### src/rtl/fir_filter_seq_ctrl_if.sv
// fir_filter_seq_ctrl_if
//   Bundles the frame-control and beat handshake between the sample source
//   (master) and the FIR input-control sequencer (slave).
//   Source -> sequencer : start, frame_len, abort, in_valid
//   Sequencer -> source : in_ready, cnt_mod, tc_write, tap_valid, tap_phase,
//                         busy, done
interface fir_filter_seq_ctrl_if #(
   parameter int LEN_W = 16
);
   logic             start;
   logic [LEN_W-1:0] frame_len;
   logic             abort;
   logic             in_valid;
   logic             in_ready;
   logic [1:0]       cnt_mod;
   logic             tc_write;
   logic             tap_valid;
   logic [1:0]       tap_phase;
   logic             busy;
   logic             done;

   modport master (
      output start, frame_len, abort, in_valid,
      input  in_ready, cnt_mod, tc_write, tap_valid, tap_phase, busy, done
   );

   modport slave (
      input  start, frame_len, abort, in_valid,
      output in_ready, cnt_mod, tc_write, tap_valid, tap_phase, busy, done
   );
endinterface

### src/rtl/fir_filter_seq_ctrl.sv
// fir_filter_seq_ctrl
//   Sequencer for the 3-phase FIR input-control datapath. Accepts a frame of
//   beats over a valid/ready handshake, steps the datapath phase select
//   (cnt_mod 0->1->2->0) and advance enable (tc_write) on every accepted beat,
//   flags each beat that completes the tap window (tap_valid/tap_phase), and
//   pulses done after a fixed drain following the last beat.
// Ports
//   clk    : clock, rising edge
//   rst_n  : asynchronous active-low reset
//   bus    : fir_filter_seq_ctrl_if.slave (frame control, beat handshake,
//            datapath controls and status)
// Parameters
//   LEN_W        : frame length / counter width
//   FILL_BEATS   : beats needed before the tap window is full (>= 1)
//   DRAIN_CYCLES : cycles waited after the last beat before done (0..15)
module fir_filter_seq_ctrl #(
   parameter int LEN_W        = 16,
   parameter int FILL_BEATS   = 3,
   parameter int DRAIN_CYCLES = 2
) (
   input logic                  clk,
   input logic                  rst_n,
   fir_filter_seq_ctrl_if.slave bus
);

   typedef enum logic [2:0] {
      S_IDLE,
      S_FILL,
      S_RUN,
      S_DRAIN,
      S_DONE
   } state_t;

   localparam logic [LEN_W-1:0] ONE        = LEN_W'(1);
   localparam logic [LEN_W-1:0] FILL_CNT   = LEN_W'(FILL_BEATS);
   // DRAIN counts down to zero, so it is loaded with one less than its length.
   localparam logic [3:0]       DRAIN_LOAD = (DRAIN_CYCLES == 0) ? 4'd0 : 4'(DRAIN_CYCLES - 1);

   state_t           state_q, state_d;
   logic [1:0]       cnt_mod_q, cnt_mod_d;
   logic [LEN_W-1:0] rem_q, rem_d;        // beats still to accept
   logic [LEN_W-1:0] acc_q, acc_d;        // beats accepted, saturates at FILL_BEATS
   logic [3:0]       drain_q, drain_d;
   logic             tap_valid_q, tap_fire;
   logic [1:0]       tap_phase_q, tap_phase_d;

   logic             in_ready;
   logic             accept;
   logic [LEN_W-1:0] acc_inc;

   // abort wins over an offered beat in the same cycle.
   assign in_ready = ((state_q == S_FILL) || (state_q == S_RUN)) && !bus.abort;
   assign accept   = bus.in_valid && in_ready;

   always_ff @(posedge clk or negedge rst_n) begin
      if (!rst_n) begin
         state_q     <= S_IDLE;
         cnt_mod_q   <= 2'd0;
         rem_q       <= '0;
         acc_q       <= '0;
         drain_q     <= 4'd0;
         tap_valid_q <= 1'b0;
         tap_phase_q <= 2'd0;
      end else begin
         state_q     <= state_d;
         cnt_mod_q   <= cnt_mod_d;
         rem_q       <= rem_d;
         acc_q       <= acc_d;
         drain_q     <= drain_d;
         tap_valid_q <= tap_fire;
         tap_phase_q <= tap_phase_d;
      end
   end

   always_comb begin
      state_d     = state_q;
      cnt_mod_d   = cnt_mod_q;
      rem_d       = rem_q;
      acc_d       = acc_q;
      drain_d     = drain_q;
      tap_phase_d = tap_phase_q;
      tap_fire    = 1'b0;
      acc_inc     = (acc_q >= FILL_CNT) ? acc_q : acc_q + ONE;

      case (state_q)
         S_IDLE: begin
            if (bus.start && !bus.abort && (bus.frame_len != '0)) begin
               state_d   = S_FILL;
               rem_d     = bus.frame_len;
               acc_d     = '0;
               cnt_mod_d = 2'd0;
            end
         end
         S_FILL, S_RUN: begin
            if (accept) begin
               cnt_mod_d = (cnt_mod_q == 2'd2) ? 2'd0 : cnt_mod_q + 2'd1;
               rem_d     = rem_q - ONE;
               acc_d     = acc_inc;
               if (acc_inc >= FILL_CNT) begin
                  tap_fire    = 1'b1;
                  tap_phase_d = cnt_mod_q;
               end
               // Last beat can come straight from FILL on short frames.
               if (rem_q == ONE) begin
                  if (DRAIN_CYCLES == 0) begin
                     state_d = S_DONE;
                  end else begin
                     state_d = S_DRAIN;
                     drain_d = DRAIN_LOAD;
                  end
               end else if (acc_inc >= FILL_CNT) begin
                  state_d = S_RUN;
               end
            end
         end
         S_DRAIN: begin
            if (drain_q == 4'd0) state_d = S_DONE;
            else                 drain_d = drain_q - 4'd1;
         end
         S_DONE: begin
            state_d   = S_IDLE;
            cnt_mod_d = 2'd0;
            rem_d     = '0;
            acc_d     = '0;
         end
         default: state_d = S_IDLE;
      endcase

      if (bus.abort && (state_q != S_IDLE)) begin
         state_d   = S_IDLE;
         cnt_mod_d = 2'd0;
         rem_d     = '0;
         acc_d     = '0;
         drain_d   = 4'd0;
         tap_fire  = 1'b0;
      end
   end

   assign bus.in_ready  = in_ready;
   assign bus.tc_write  = accept;
   assign bus.cnt_mod   = cnt_mod_q;
   assign bus.tap_valid = tap_valid_q;
   assign bus.tap_phase = tap_phase_q;
   assign bus.busy      = (state_q != S_IDLE);
   assign bus.done      = (state_q == S_DONE);

endmodule

### src/flat_wrapper.sv
// flat-port wrapper written by rule: the top's interface ports become plain ports
module fir_filter_seq_ctrl_flat 
#(
   parameter int LEN_W        = 16,
   parameter int FILL_BEATS   = 3,
   parameter int DRAIN_CYCLES = 2
)
  (clk, rst_n, bus_start, bus_frame_len, bus_abort, bus_in_valid, bus_in_ready, bus_cnt_mod, bus_tc_write, bus_tap_valid, bus_tap_phase, bus_busy, bus_done);
  fir_filter_seq_ctrl_if #(.LEN_W(LEN_W)) bus_i ();
  input logic clk;
  input logic rst_n;
  input wire logic [$bits(bus_i.start)-1:0] bus_start;
  input wire logic [$bits(bus_i.frame_len)-1:0] bus_frame_len;
  input wire logic [$bits(bus_i.abort)-1:0] bus_abort;
  input wire logic [$bits(bus_i.in_valid)-1:0] bus_in_valid;
  output wire logic [$bits(bus_i.in_ready)-1:0] bus_in_ready;
  output wire logic [$bits(bus_i.cnt_mod)-1:0] bus_cnt_mod;
  output wire logic [$bits(bus_i.tc_write)-1:0] bus_tc_write;
  output wire logic [$bits(bus_i.tap_valid)-1:0] bus_tap_valid;
  output wire logic [$bits(bus_i.tap_phase)-1:0] bus_tap_phase;
  output wire logic [$bits(bus_i.busy)-1:0] bus_busy;
  output wire logic [$bits(bus_i.done)-1:0] bus_done;
  assign bus_i.start = bus_start;
  assign bus_i.frame_len = bus_frame_len;
  assign bus_i.abort = bus_abort;
  assign bus_i.in_valid = bus_in_valid;
  assign bus_in_ready = bus_i.in_ready;
  assign bus_cnt_mod = bus_i.cnt_mod;
  assign bus_tc_write = bus_i.tc_write;
  assign bus_tap_valid = bus_i.tap_valid;
  assign bus_tap_phase = bus_i.tap_phase;
  assign bus_busy = bus_i.busy;
  assign bus_done = bus_i.done;
  fir_filter_seq_ctrl #(.LEN_W(LEN_W), .FILL_BEATS(FILL_BEATS), .DRAIN_CYCLES(DRAIN_CYCLES)) u_core (.clk(clk), .rst_n(rst_n), .bus(bus_i));
endmodule
### config.mk
export PLATFORM = ihp-sg13g2
export DESIGN_NAME = fir_filter_seq_ctrl_flat
export DESIGN_NICKNAME = d
export VERILOG_FILES = /design/src/rtl/fir_filter_seq_ctrl_if.sv /design/src/rtl/fir_filter_seq_ctrl.sv /design/src/flat_wrapper.sv
export SDC_FILE = /design/constraint.sdc
export NUM_CORES = 1
export LEC_CHECK = 0
export BUFFER_PORTS_ARGS = -buffer_cell sg13g2_buf_2
export CAP_MARGIN = 5
export CORE_UTILIZATION = 50
export DETAILED_ROUTE_END_ITERATION = 7
export PLACE_DENSITY = 0.74
export RECOVER_POWER = 25
export REMOVE_ABC_BUFFERS = 1
export SETUP_SLACK_MARGIN = 0.5
export SYNTH_ARGS = -nofsm -noshare
export SYNTH_HDL_FRONTEND = slang
export SYNTH_SLANG_ARGS = --single-unit
### constraint.sdc
create_clock -name clk -period 1.3 [get_ports clk]
set_input_delay 0.065 -clock clk [delete_from_list [all_inputs] [get_ports clk]]
set_output_delay 0.065 -clock clk [all_outputs]
set_load 0.05 [all_outputs]
Word-level counts from Yosys, hierarchy flattened
Index checks and enable logic that the tools add are counted.
- register bits after elaboration: 44
- latch bits: 0
- RAM bits: 0
- bits in read-only memories: 0
- bits of input ports: 21
- memories: 0
- add/subtract/negate cells: 4
- $mul: 0
- divide/modulo/power cells: 0
- order comparisons: 2
- equal/unequal tests: 12
- shift operators: 0
- mux-type cells: 30
- bitwise operators: 0
- reduce and logical (&&, ||, !) cells: 18
- operators by type and width (kind ; count):
    two-way mux 16 bit ; 7
    one-hot mux 16 bit (3 select lines) ; 2
    >= comparator 16 x 2 -> 1 bit (second input constant) ; 2
    two-way mux 3 bit ; 6
    adder 16 x 1 -> 16 bit (second input constant) ; 1
    equality test 16 x 1 -> 1 bit (second input constant) ; 1
    two-way mux 4 bit ; 4
    nonzero test 16 bit ; 1
    subtractor 16 x 1 -> 16 bit (second input constant) ; 1
    != test 3 x 1 -> 1 bit (second input constant) ; 3
    one-hot mux 3 bit (3 select lines) ; 1
    two-way mux 2 bit ; 4
    one-hot mux 4 bit (2 select lines) ; 1
    AND reduction 4 bit ; 2
    equality test 3 x 2 -> 1 bit (second input constant) ; 2
    one-hot mux 2 bit (3 select lines) ; 1
    AND reduction 3 bit ; 2
    nonzero test 3 bit ; 2
    logical AND 1 bit ; 5
    zero test 4 bit ; 1
    two-way mux 1 bit ; 4
    != test 4 x 1 -> 1 bit (second input constant) ; 1
    nonzero test 4 bit ; 1
    subtractor 4 x 1 -> 4 bit (second input constant) ; 1
    10 further kinds ; 10

Longest topological paths before layout
Gate-level depths: netlist of the first run.
- depth after elaboration: 8
- gate-level depth with buffers: 9

Worst setup path before layout of the first run
OpenSTA, ideal clock, no wires.
- path kind: register to register
- start point: reg u_core.state_q[0]
- end point: reg u_core.state_q[0]
- data arrival time: 1136 ps
- path slack: 30 ps
- stages on the path, launching flop included: 9
- cells stage by stage: dfrbpq_1 -> buf_8 -> xor2_1 -> nand3_1 -> buf_4 -> inv_4 -> buf_2 -> and4_1 -> a221oi_1
- word-level cells in the longest chain between the ends: 6
- elaborated cells on any way between the ends: 17
- classes of those cells: eq/ne (7); mux (2); reduce/logical (8)
- RTL lines (item ; RTL line ; text):
    start, declared ; fir_filter_seq_ctrl.sv:39 ; state_t state_q, state_d;
    start signal, assigned ; fir_filter_seq_ctrl.sv:65 ; state_q <= state_d;
    equality test 3 x 1 -> 1 bit or equality test 3 x 2 -> 1 bit (tied branches) ; fir_filter_seq_ctrl.sv:52 ; assign in_ready = ((state_q == S_FILL) || (state_q == S_RUN)) && !bus.abort;
    logical OR 1 bit * ; fir_filter_seq_ctrl.sv:52 ;
    logical AND 1 bit * ; fir_filter_seq_ctrl.sv:52 ;
    via bus_in_ready ; flat_wrapper.sv:16 ; output wire logic [$bits(bus_i.in_ready)-1:0] bus_in_ready;
    logical AND 1 bit * ; fir_filter_seq_ctrl.sv:53 ; assign accept = bus.in_valid && in_ready;
    != test 3 x 2 -> 1 bit (no line) * ; - ;
    AND reduction 4 bit (no line) * ; - ;
The timed path passes the listed nets; every way through them passes the cells marked *.
A chain may end at the register's enable or synchronous reset.

Worst setup path after layout of the first run
- start point: reg u_core.rem_q[11]
- end point: reg u_core.drain_q[2]
- word-level cells in the longest chain between the ends: 3
- RTL lines (item ; RTL line ; text):
    start, declared ; fir_filter_seq_ctrl.sv:41 ; logic [LEN_W-1:0] rem_q, rem_d;
    start signal, assigned ; fir_filter_seq_ctrl.sv:67 ; rem_q <= rem_d;
    equality test 16 x 1 -> 1 bit ; fir_filter_seq_ctrl.sv:104 ; if (rem_q == ONE) begin
    != test 3 x 1 -> 1 bit (no line) ; - ;
    AND reduction 4 bit (no line) ; - ;
    end signal, assigned ; fir_filter_seq_ctrl.sv:69 ; drain_q <= drain_d;
    end, declared ; fir_filter_seq_ctrl.sv:43 ; logic [3:0] drain_q, drain_d;
Every way passes these cells.

==> reports/metrics.cfg, run 1 <==
[outcome]
status = complete, but fails checks
failed_checks = negative setup slack

[timing]
setup_ws_ns = -0.0150
clock_skew_ns = 0.00859
setup_viol = 3
relSlewSlack_pct = 90.4
finalHoldViolations = 0
fin_crit_sh_pct = 101
max_freq_mhz = 760
drv_fanout = 0
worstMarginPinSlew_ns = 0.241
rsz0062_at_grt = yes
min_period_ns = 1.31
drv_slew = 0

[route]
routed_via_density = 6.47
drc = 0
via_count = 2807
wl_mm = 10.8
wl_per_cell_um = 24.9
postRouteAntennaNets = 0
first_iter_violations = 306
drt_pass1_iterations = 4

[synth]
yosys.area.top_type = dfrbpq_1
synth.area.top_cells = dfrbpq_1, o21ai_1, nand3_1, a221oi_1, nand2_1
synth_top_area_share_pct = 45.1
ys_warn_count = 1
synthDistinctLibCells = 30
synth_seq_area_share_pct = 45.1
synth_ff_type = dfrbpq_1
syn_area_um2 = 4780
ys_seq_elements = 44
postSynthAreaPerCell_um2 = 15.6
netlist_instances = 306

[floorplanning]
rows = 25
die_width_um = 133
die_area_um2 = 17600
taps = 0
start_util_pct = 51.9
io_pins = 30
die_h_um = 133
coreArea_um2 = 9210

[global_routing]
gr-usage-all-layers_pct = 8.06
grt_pass1_vias = 2685
grt_first_pass_wirelength_mm = 16.3
grt_overflow = 0
antenna_found_initial = 0
grt_max_degree = 9

[setup_path]
cp.required_ns = 1.41
critPathMaxFanout = 3
worstSetupPathType = flip-flop to flip-flop
cp_slowest_cell = nor3_1
critPathMaxStageDelay_ns = 0.23
worstSetupStartpointType = flip-flop
critPathTopFamily = simple AND/OR/NAND/NOR gates
end_kind = flip-flop
critical_path.cell_chain = nor3_1 > and3_1 > nand4_1 > buf_1 > a221oi_1 > o21ai_1
worstPathArrival_ns = 1.42
timing.critical_path.buf_inv = 1

[layout]
num_antenna_cells = 0
area_delta_synth_final_pct = 34.3
final_common_cell = buf_1
fillers = 392
multi_input_area_um2 = 2320
fin_nets = 453
register_area_um2 = 2170
layout_common_cells = buf_1, buf_2, dfrbpq_1
drive_above_1_share_pct = 27.4

[cts]
htree_num_levels = 3
root_buffer = buf_4
cts_buffers = 9
hold_buffers = 0
clock-sinks = 44
clockBufferDepth = 2
cts.clk_slew.worst_paths_ns = 0.04
cts_tree = done
clk-insertion-delay-late_ns = 0.23

[power]
leakagePower_nw = 234
p_total_mw = 5.90
irDropWorstVdd_mv = 15.4
power_density_nw_per_um2 = 919

[run]
drv_cap = 0

[placement]
post-place-ws_ns = -0.00908
place_congestion = 0.490
io_buffers = 29
hpwlAfterDp_mm = 7.40

[min_path]
hold_path.class = input port to flip-flop

## layer usage
metal   track usage [%]  wire length (um)  part of all wire, %  vias to the layer above
Metal3             12.0              4570                   42                      133
Metal5                0                 0                    0                        -
Metal4                0               807                  7.5                        0
Metal1                -                 -                    -                     1393
Metal2             21.4              5450                   50                     1281
## worst min-delay path: stages
cell and delay (ns):
buf_2 0.11, nand4_1 0.07, o21ai_1 0.04
## metrics by stage
stage               setup TNS, ns  hold slack (ns)  area [um2]  instances  utilization [%]
floorplan                  -37.02            0.162        4510        285                -
global placement                0            0.264        5240        372             56.9
detailed placement        -0.0100            0.266        5240        372             56.9
CTS                             0           0.0738        5980        415             65.0
global route               -0.349           0.0767        6420        434             69.8
finish                    -0.0184           0.0990        6420        434             69.8
## layout make-up
| class | instances | area share, % |
|---|---|---|
| Clock inverter | 4 | 0.339 |
| Timing Repair Buffer | 136 | 25.3 |
| Sequential cell | 44 | 33.8 |
| Multi-Input combinational cell | 217 | 36.1 |
| Inverter | 24 | 2.49 |
| Clock buffer | 9 | 2.03 |
## cells by family after synthesis
kind of cell	Yosys count	share of synthesized area, %
flops	44	45.1
compound gates	82	18.8
buf+inv	45	8.57
xor+xnor	1	0.304
mux	4	1.52
simple gates	130	25.7
## registers in the layout (all words and copies together), names as in the netlist
| signal | cells |
|---|---|
| u_core.acc_q | 16 |
| u_core.state_q | 3 |
| u_core.bus.cnt_mod | 2 |
| u_core.rem_q | 16 |
| u_core.bus.tap_phase | 2 |
| u_core.bus.tap_valid | 1 |
| u_core.drain_q | 4 |
## Yosys cell counts, drive strengths merged (4+ instances only)
master  count
a21o       15
a21oi       6
a221oi     14
a22oi      14
and2       17
and4        5
buf        21
dfrbpq     44
inv        24
mux2        4
nand2      28
nand2b      7
nand3      26
nand4       7
nor2        6
nor3        7
nor4       10
o21ai      33
or2         6
## power by group
part           internal [mW]  switching [mW]
Combinational           1.49            1.35
Clock                  0.264           0.298
Sequential              2.31           0.179
## final timing paths
| kind | startpoint | depth (start not counted) | slack, ns | endpoint |
|---|---|---|---|---|
| max reg2reg | u_core.rem_q[11]$_DFFE_PN0P_ | 6 | -0.01 | u_core.drain_q[2]$_DFFE_PN0P_ |
| min in group asynchronous | rst_n | 1 | 0.20 | u_core.rem_q[3]$_DFFE_PN0P_ |
| max | u_core.rem_q[11]$_DFFE_PN0P_ | 6 | -0.01 | u_core.drain_q[2]$_DFFE_PN0P_ |
| max in group asynchronous | rst_n | 3 | 0.59 | u_core.acc_q[7]$_DFFE_PN0P_ |
| min reg2reg | u_core.acc_q[2]$_DFFE_PN0P_ | 1 | 0.28 | u_core.acc_q[2]$_DFFE_PN0P_ |
| min | bus_in_valid | 3 | 0.1 | u_core.bus.cnt_mod[0]$_DFFE_PN0P_ |
## what timing repair did
item	in CTS	in global routing
pin swaps	52	29
setup endpoints to repair	47	48
gates resized for setup	65	38
setup buffers	30	19
cloned	0	0
Note: power is estimated with default switching activity, not from simulation.
==> run 2: changes to the inputs <==
--- a/config.mk
+++ b/config.mk
@@ -8,6 +8,7 @@
 export BUFFER_PORTS_ARGS = -buffer_cell sg13g2_buf_2
 export CAP_MARGIN = 5
 export CORE_UTILIZATION = 50
+export CTS_CLUSTER_SIZE = 4
 export DETAILED_ROUTE_END_ITERATION = 7
 export PLACE_DENSITY = 0.74
 export RECOVER_POWER = 25
==> constraint.sdc (replaced) <==
create_clock -name clk -period 1.2 [get_ports clk]
set_input_delay 0.06 -clock clk [delete_from_list [all_inputs] [get_ports clk]]
set_output_delay 0.06 -clock clk [all_outputs]
set_load 0.05 [all_outputs]
==> reports/metrics.cfg, run 2 (synthesis results as in run 1) <==
[outcome]
status = complete, but fails checks
failed_checks = negative setup slack

[timing]
rsz0062_at_grt = yes
min_period_ns = 1.30  ; -0.0167 ns
worstMarginPinSlew_ns = 0.216  ; -0.0259 ns
setup_ws_ns = -0.0983  ; -0.0833 ns
drv_slew = 0  ; unchanged
clock_skew_ns = 0.00661  ; -0.00198 ns
setup_viol = 11  ; +8
whs_ns = 0.0901  ; -0.00893 ns
relSlewSlack_pct = 91.4  ; +1.0 points
max_freq_mhz = 770  ; +1.3%
drv_fanout = 0  ; unchanged
fin_crit_sh_pct = 108  ; +7.0 points
finalHoldViolations = 0  ; unchanged

[route]
routed_via_density = 6.44  ; -0.39%
postRouteAntennaNets = 0  ; unchanged
drt_pass1_iterations = 4  ; unchanged
wl_per_cell_um = 25.0  ; +0.16%
via_count = 2867  ; +2.1%
drc = 0  ; unchanged
first_iter_violations = 354  ; +16%
wl_mm = 11.1  ; +2.7%

[global_routing]
antenna_found_initial = 0  ; unchanged
grt_first_pass_wirelength_mm = 17.2  ; +5.1%
grt_max_degree = 9  ; unchanged
grt_pass1_vias = 2762  ; +2.9%
gr-usage-all-layers_pct = 8.71  ; +0.65 points
grt_overflow = 0  ; unchanged

[cts]
cts_tree = done
cts.clk_slew.worst_paths_ns = 0.05  ; about the same
clockBufferDepth = 2  ; unchanged
htree_num_levels = 3  ; unchanged
hold_buffers = 0  ; unchanged
clk-insertion-delay-late_ns = 0.23  ; about the same
cts_buffers = 9  ; unchanged
clock-sinks = 44  ; unchanged
root_buffer = buf_4

[floorplanning]
start_util_pct = 51.9  ; unchanged
rows = 25  ; unchanged
taps = 0  ; unchanged
coreArea_um2 = 9210  ; unchanged
die_h_um = 133  ; unchanged
die_area_um2 = 17600  ; unchanged
die_width_um = 133  ; unchanged
io_pins = 30  ; unchanged

[setup_path]
worstPathArrival_ns = 1.41  ; about the same
cp.required_ns = 1.31  ; -0.10 ns
critPathMaxStageDelay_ns = 0.20  ; -0.03 ns
worstSetupPathType = flip-flop to flip-flop
critPathMaxFanout = 4  ; +1
worstSetupStartpointType = flip-flop
end_kind = flip-flop
crit_top_cell = buf_1
cp_slowest_cell = dfrbpq_2
critical_path.cell_chain = nor4_2 > buf_1 > buf_2 > buf_1 > nand3_1 > a22oi_1 > and3_1 > a21o_1

[layout]
num_antenna_cells = 0  ; unchanged
area_delta_synth_final_pct = 34.9
fillers = 423  ; +7.9%
fin_util_pct = 70.1  ; +0.34 points
fin_nets = 464  ; +2.4%
layout_common_cells = buf_1, buf_2, o21ai_1, dfrbpq_1, nand3_1
multi_input_area_um2 = 2320  ; +0.31%
final_common_cell = buf_1
largestRegisters = u_core.acc_q (16), u_core.rem_q (16), u_core.drain_q (4)
drive_above_1_share_pct = 27.9  ; +0.45 points
register_area_um2 = 2180  ; +0.33%

[power]
leakagePower_nw = 225  ; -3.9%
power_density_nw_per_um2 = 971  ; +5.8%
irDropWorstVdd_mv = 14.2  ; -8.1%
p_total_mw = 6.27  ; +6.3%

[placement]
place_congestion = 0.505  ; +3.0%
hpwlAfterDp_mm = 7.95  ; +7.4%
post-place-ws_ns = -0.0699  ; -0.0608 ns
io_buffers = 29  ; unchanged

[run]
drv_cap = 0  ; unchanged

[min_path]
hold_path.class = input port to flip-flop

-- run 2: cell count changes in the layout (fill, tap and decap cells not counted), moves of 2 or more --
cell      change
and4_1        +2
and4_2        -2
buf_1         +6
buf_16        -5
buf_2         +3
buf_4         -2
buf_8         +9
dfrbpq_1      -4
dfrbpq_2      +4
nand2_1       +2
nand2_2       -2
-- run 2: final cells by class --
class | instances | area share, %
Clock buffer | 9 | 2.02
Clock inverter | 4 | 0.337
Inverter | 24 | 2.31
Multi-Input combinational cell | 217 | 36.0
Sequential cell | 44 | 33.7
Timing Repair Buffer | 147 | 25.6
-- run 2: worst paths after layout --
path	from	endpoint	slack, ns	cells past startpoint
min	bus_in_valid	u_core.bus.cnt_mod[0]$_DFFE_PN0P_	0.09	3
max	u_core.rem_q[2]$_DFFE_PN0P_	u_core.rem_q[10]$_DFFE_PN0P_	-0.1	8
max in group asynchronous	rst_n	u_core.rem_q[15]$_DFFE_PN0P_	0.58	3
min in group asynchronous	rst_n	u_core.state_q[1]$_DFFE_PN0P_	0.15	1
max reg2reg	u_core.rem_q[2]$_DFFE_PN0P_	u_core.rem_q[10]$_DFFE_PN0P_	-0.1	8
min reg2reg	u_core.acc_q[2]$_DFFE_PN0P_	u_core.acc_q[2]$_DFFE_PN0P_	0.28	1
-- run 2: report_power, final --
group          total, mW  switching, mW  internal [mW]
registers           2.69          0.170           2.52
clock network      0.613          0.327          0.286
logic               2.97           1.47           1.50
-- run 2: repair_timing --
item | 4_1_cts | 5_1_grt
resized for setup | 78 | 19
pin swaps | 53 | 17
cloned | 0 | 0
setup buffers | 24 | 10
endpoints found under the setup margin | 48 | 50
-- run 2: worst max-delay path: cells and delay by family (launching register included) --
kind	cells	cell delay, ns
and+or+nand+nor	3	0.45
DFF	1	0.20
buffers and inverters	3	0.31
AOI/OAI and AO/OA	2	0.22
-- run 2: routing by layer --
metal	track usage, %	wire length (um)	vias up	part of all wire (%)
Metal1	-	-	1415	-
Metal2	22.6	5490	1294	49
Metal3	13.0	4710	158	42
Metal4	0.454	922	0	8.3
Metal5	0	0	-	0
-- run 2: metrics by stage --
step | cell area [um2] | setup TNS (ns) | cells
after CTS | 6270 | -0.00218 | 435
after global placement | 5500 | -0.224 | 398
after detailed placement | 5500 | -0.606 | 398
after global routing | 6450 | -3.06 | 445
after floorplan | 4510 | -41.02 | 285
final | 6450 | -0.517 | 445
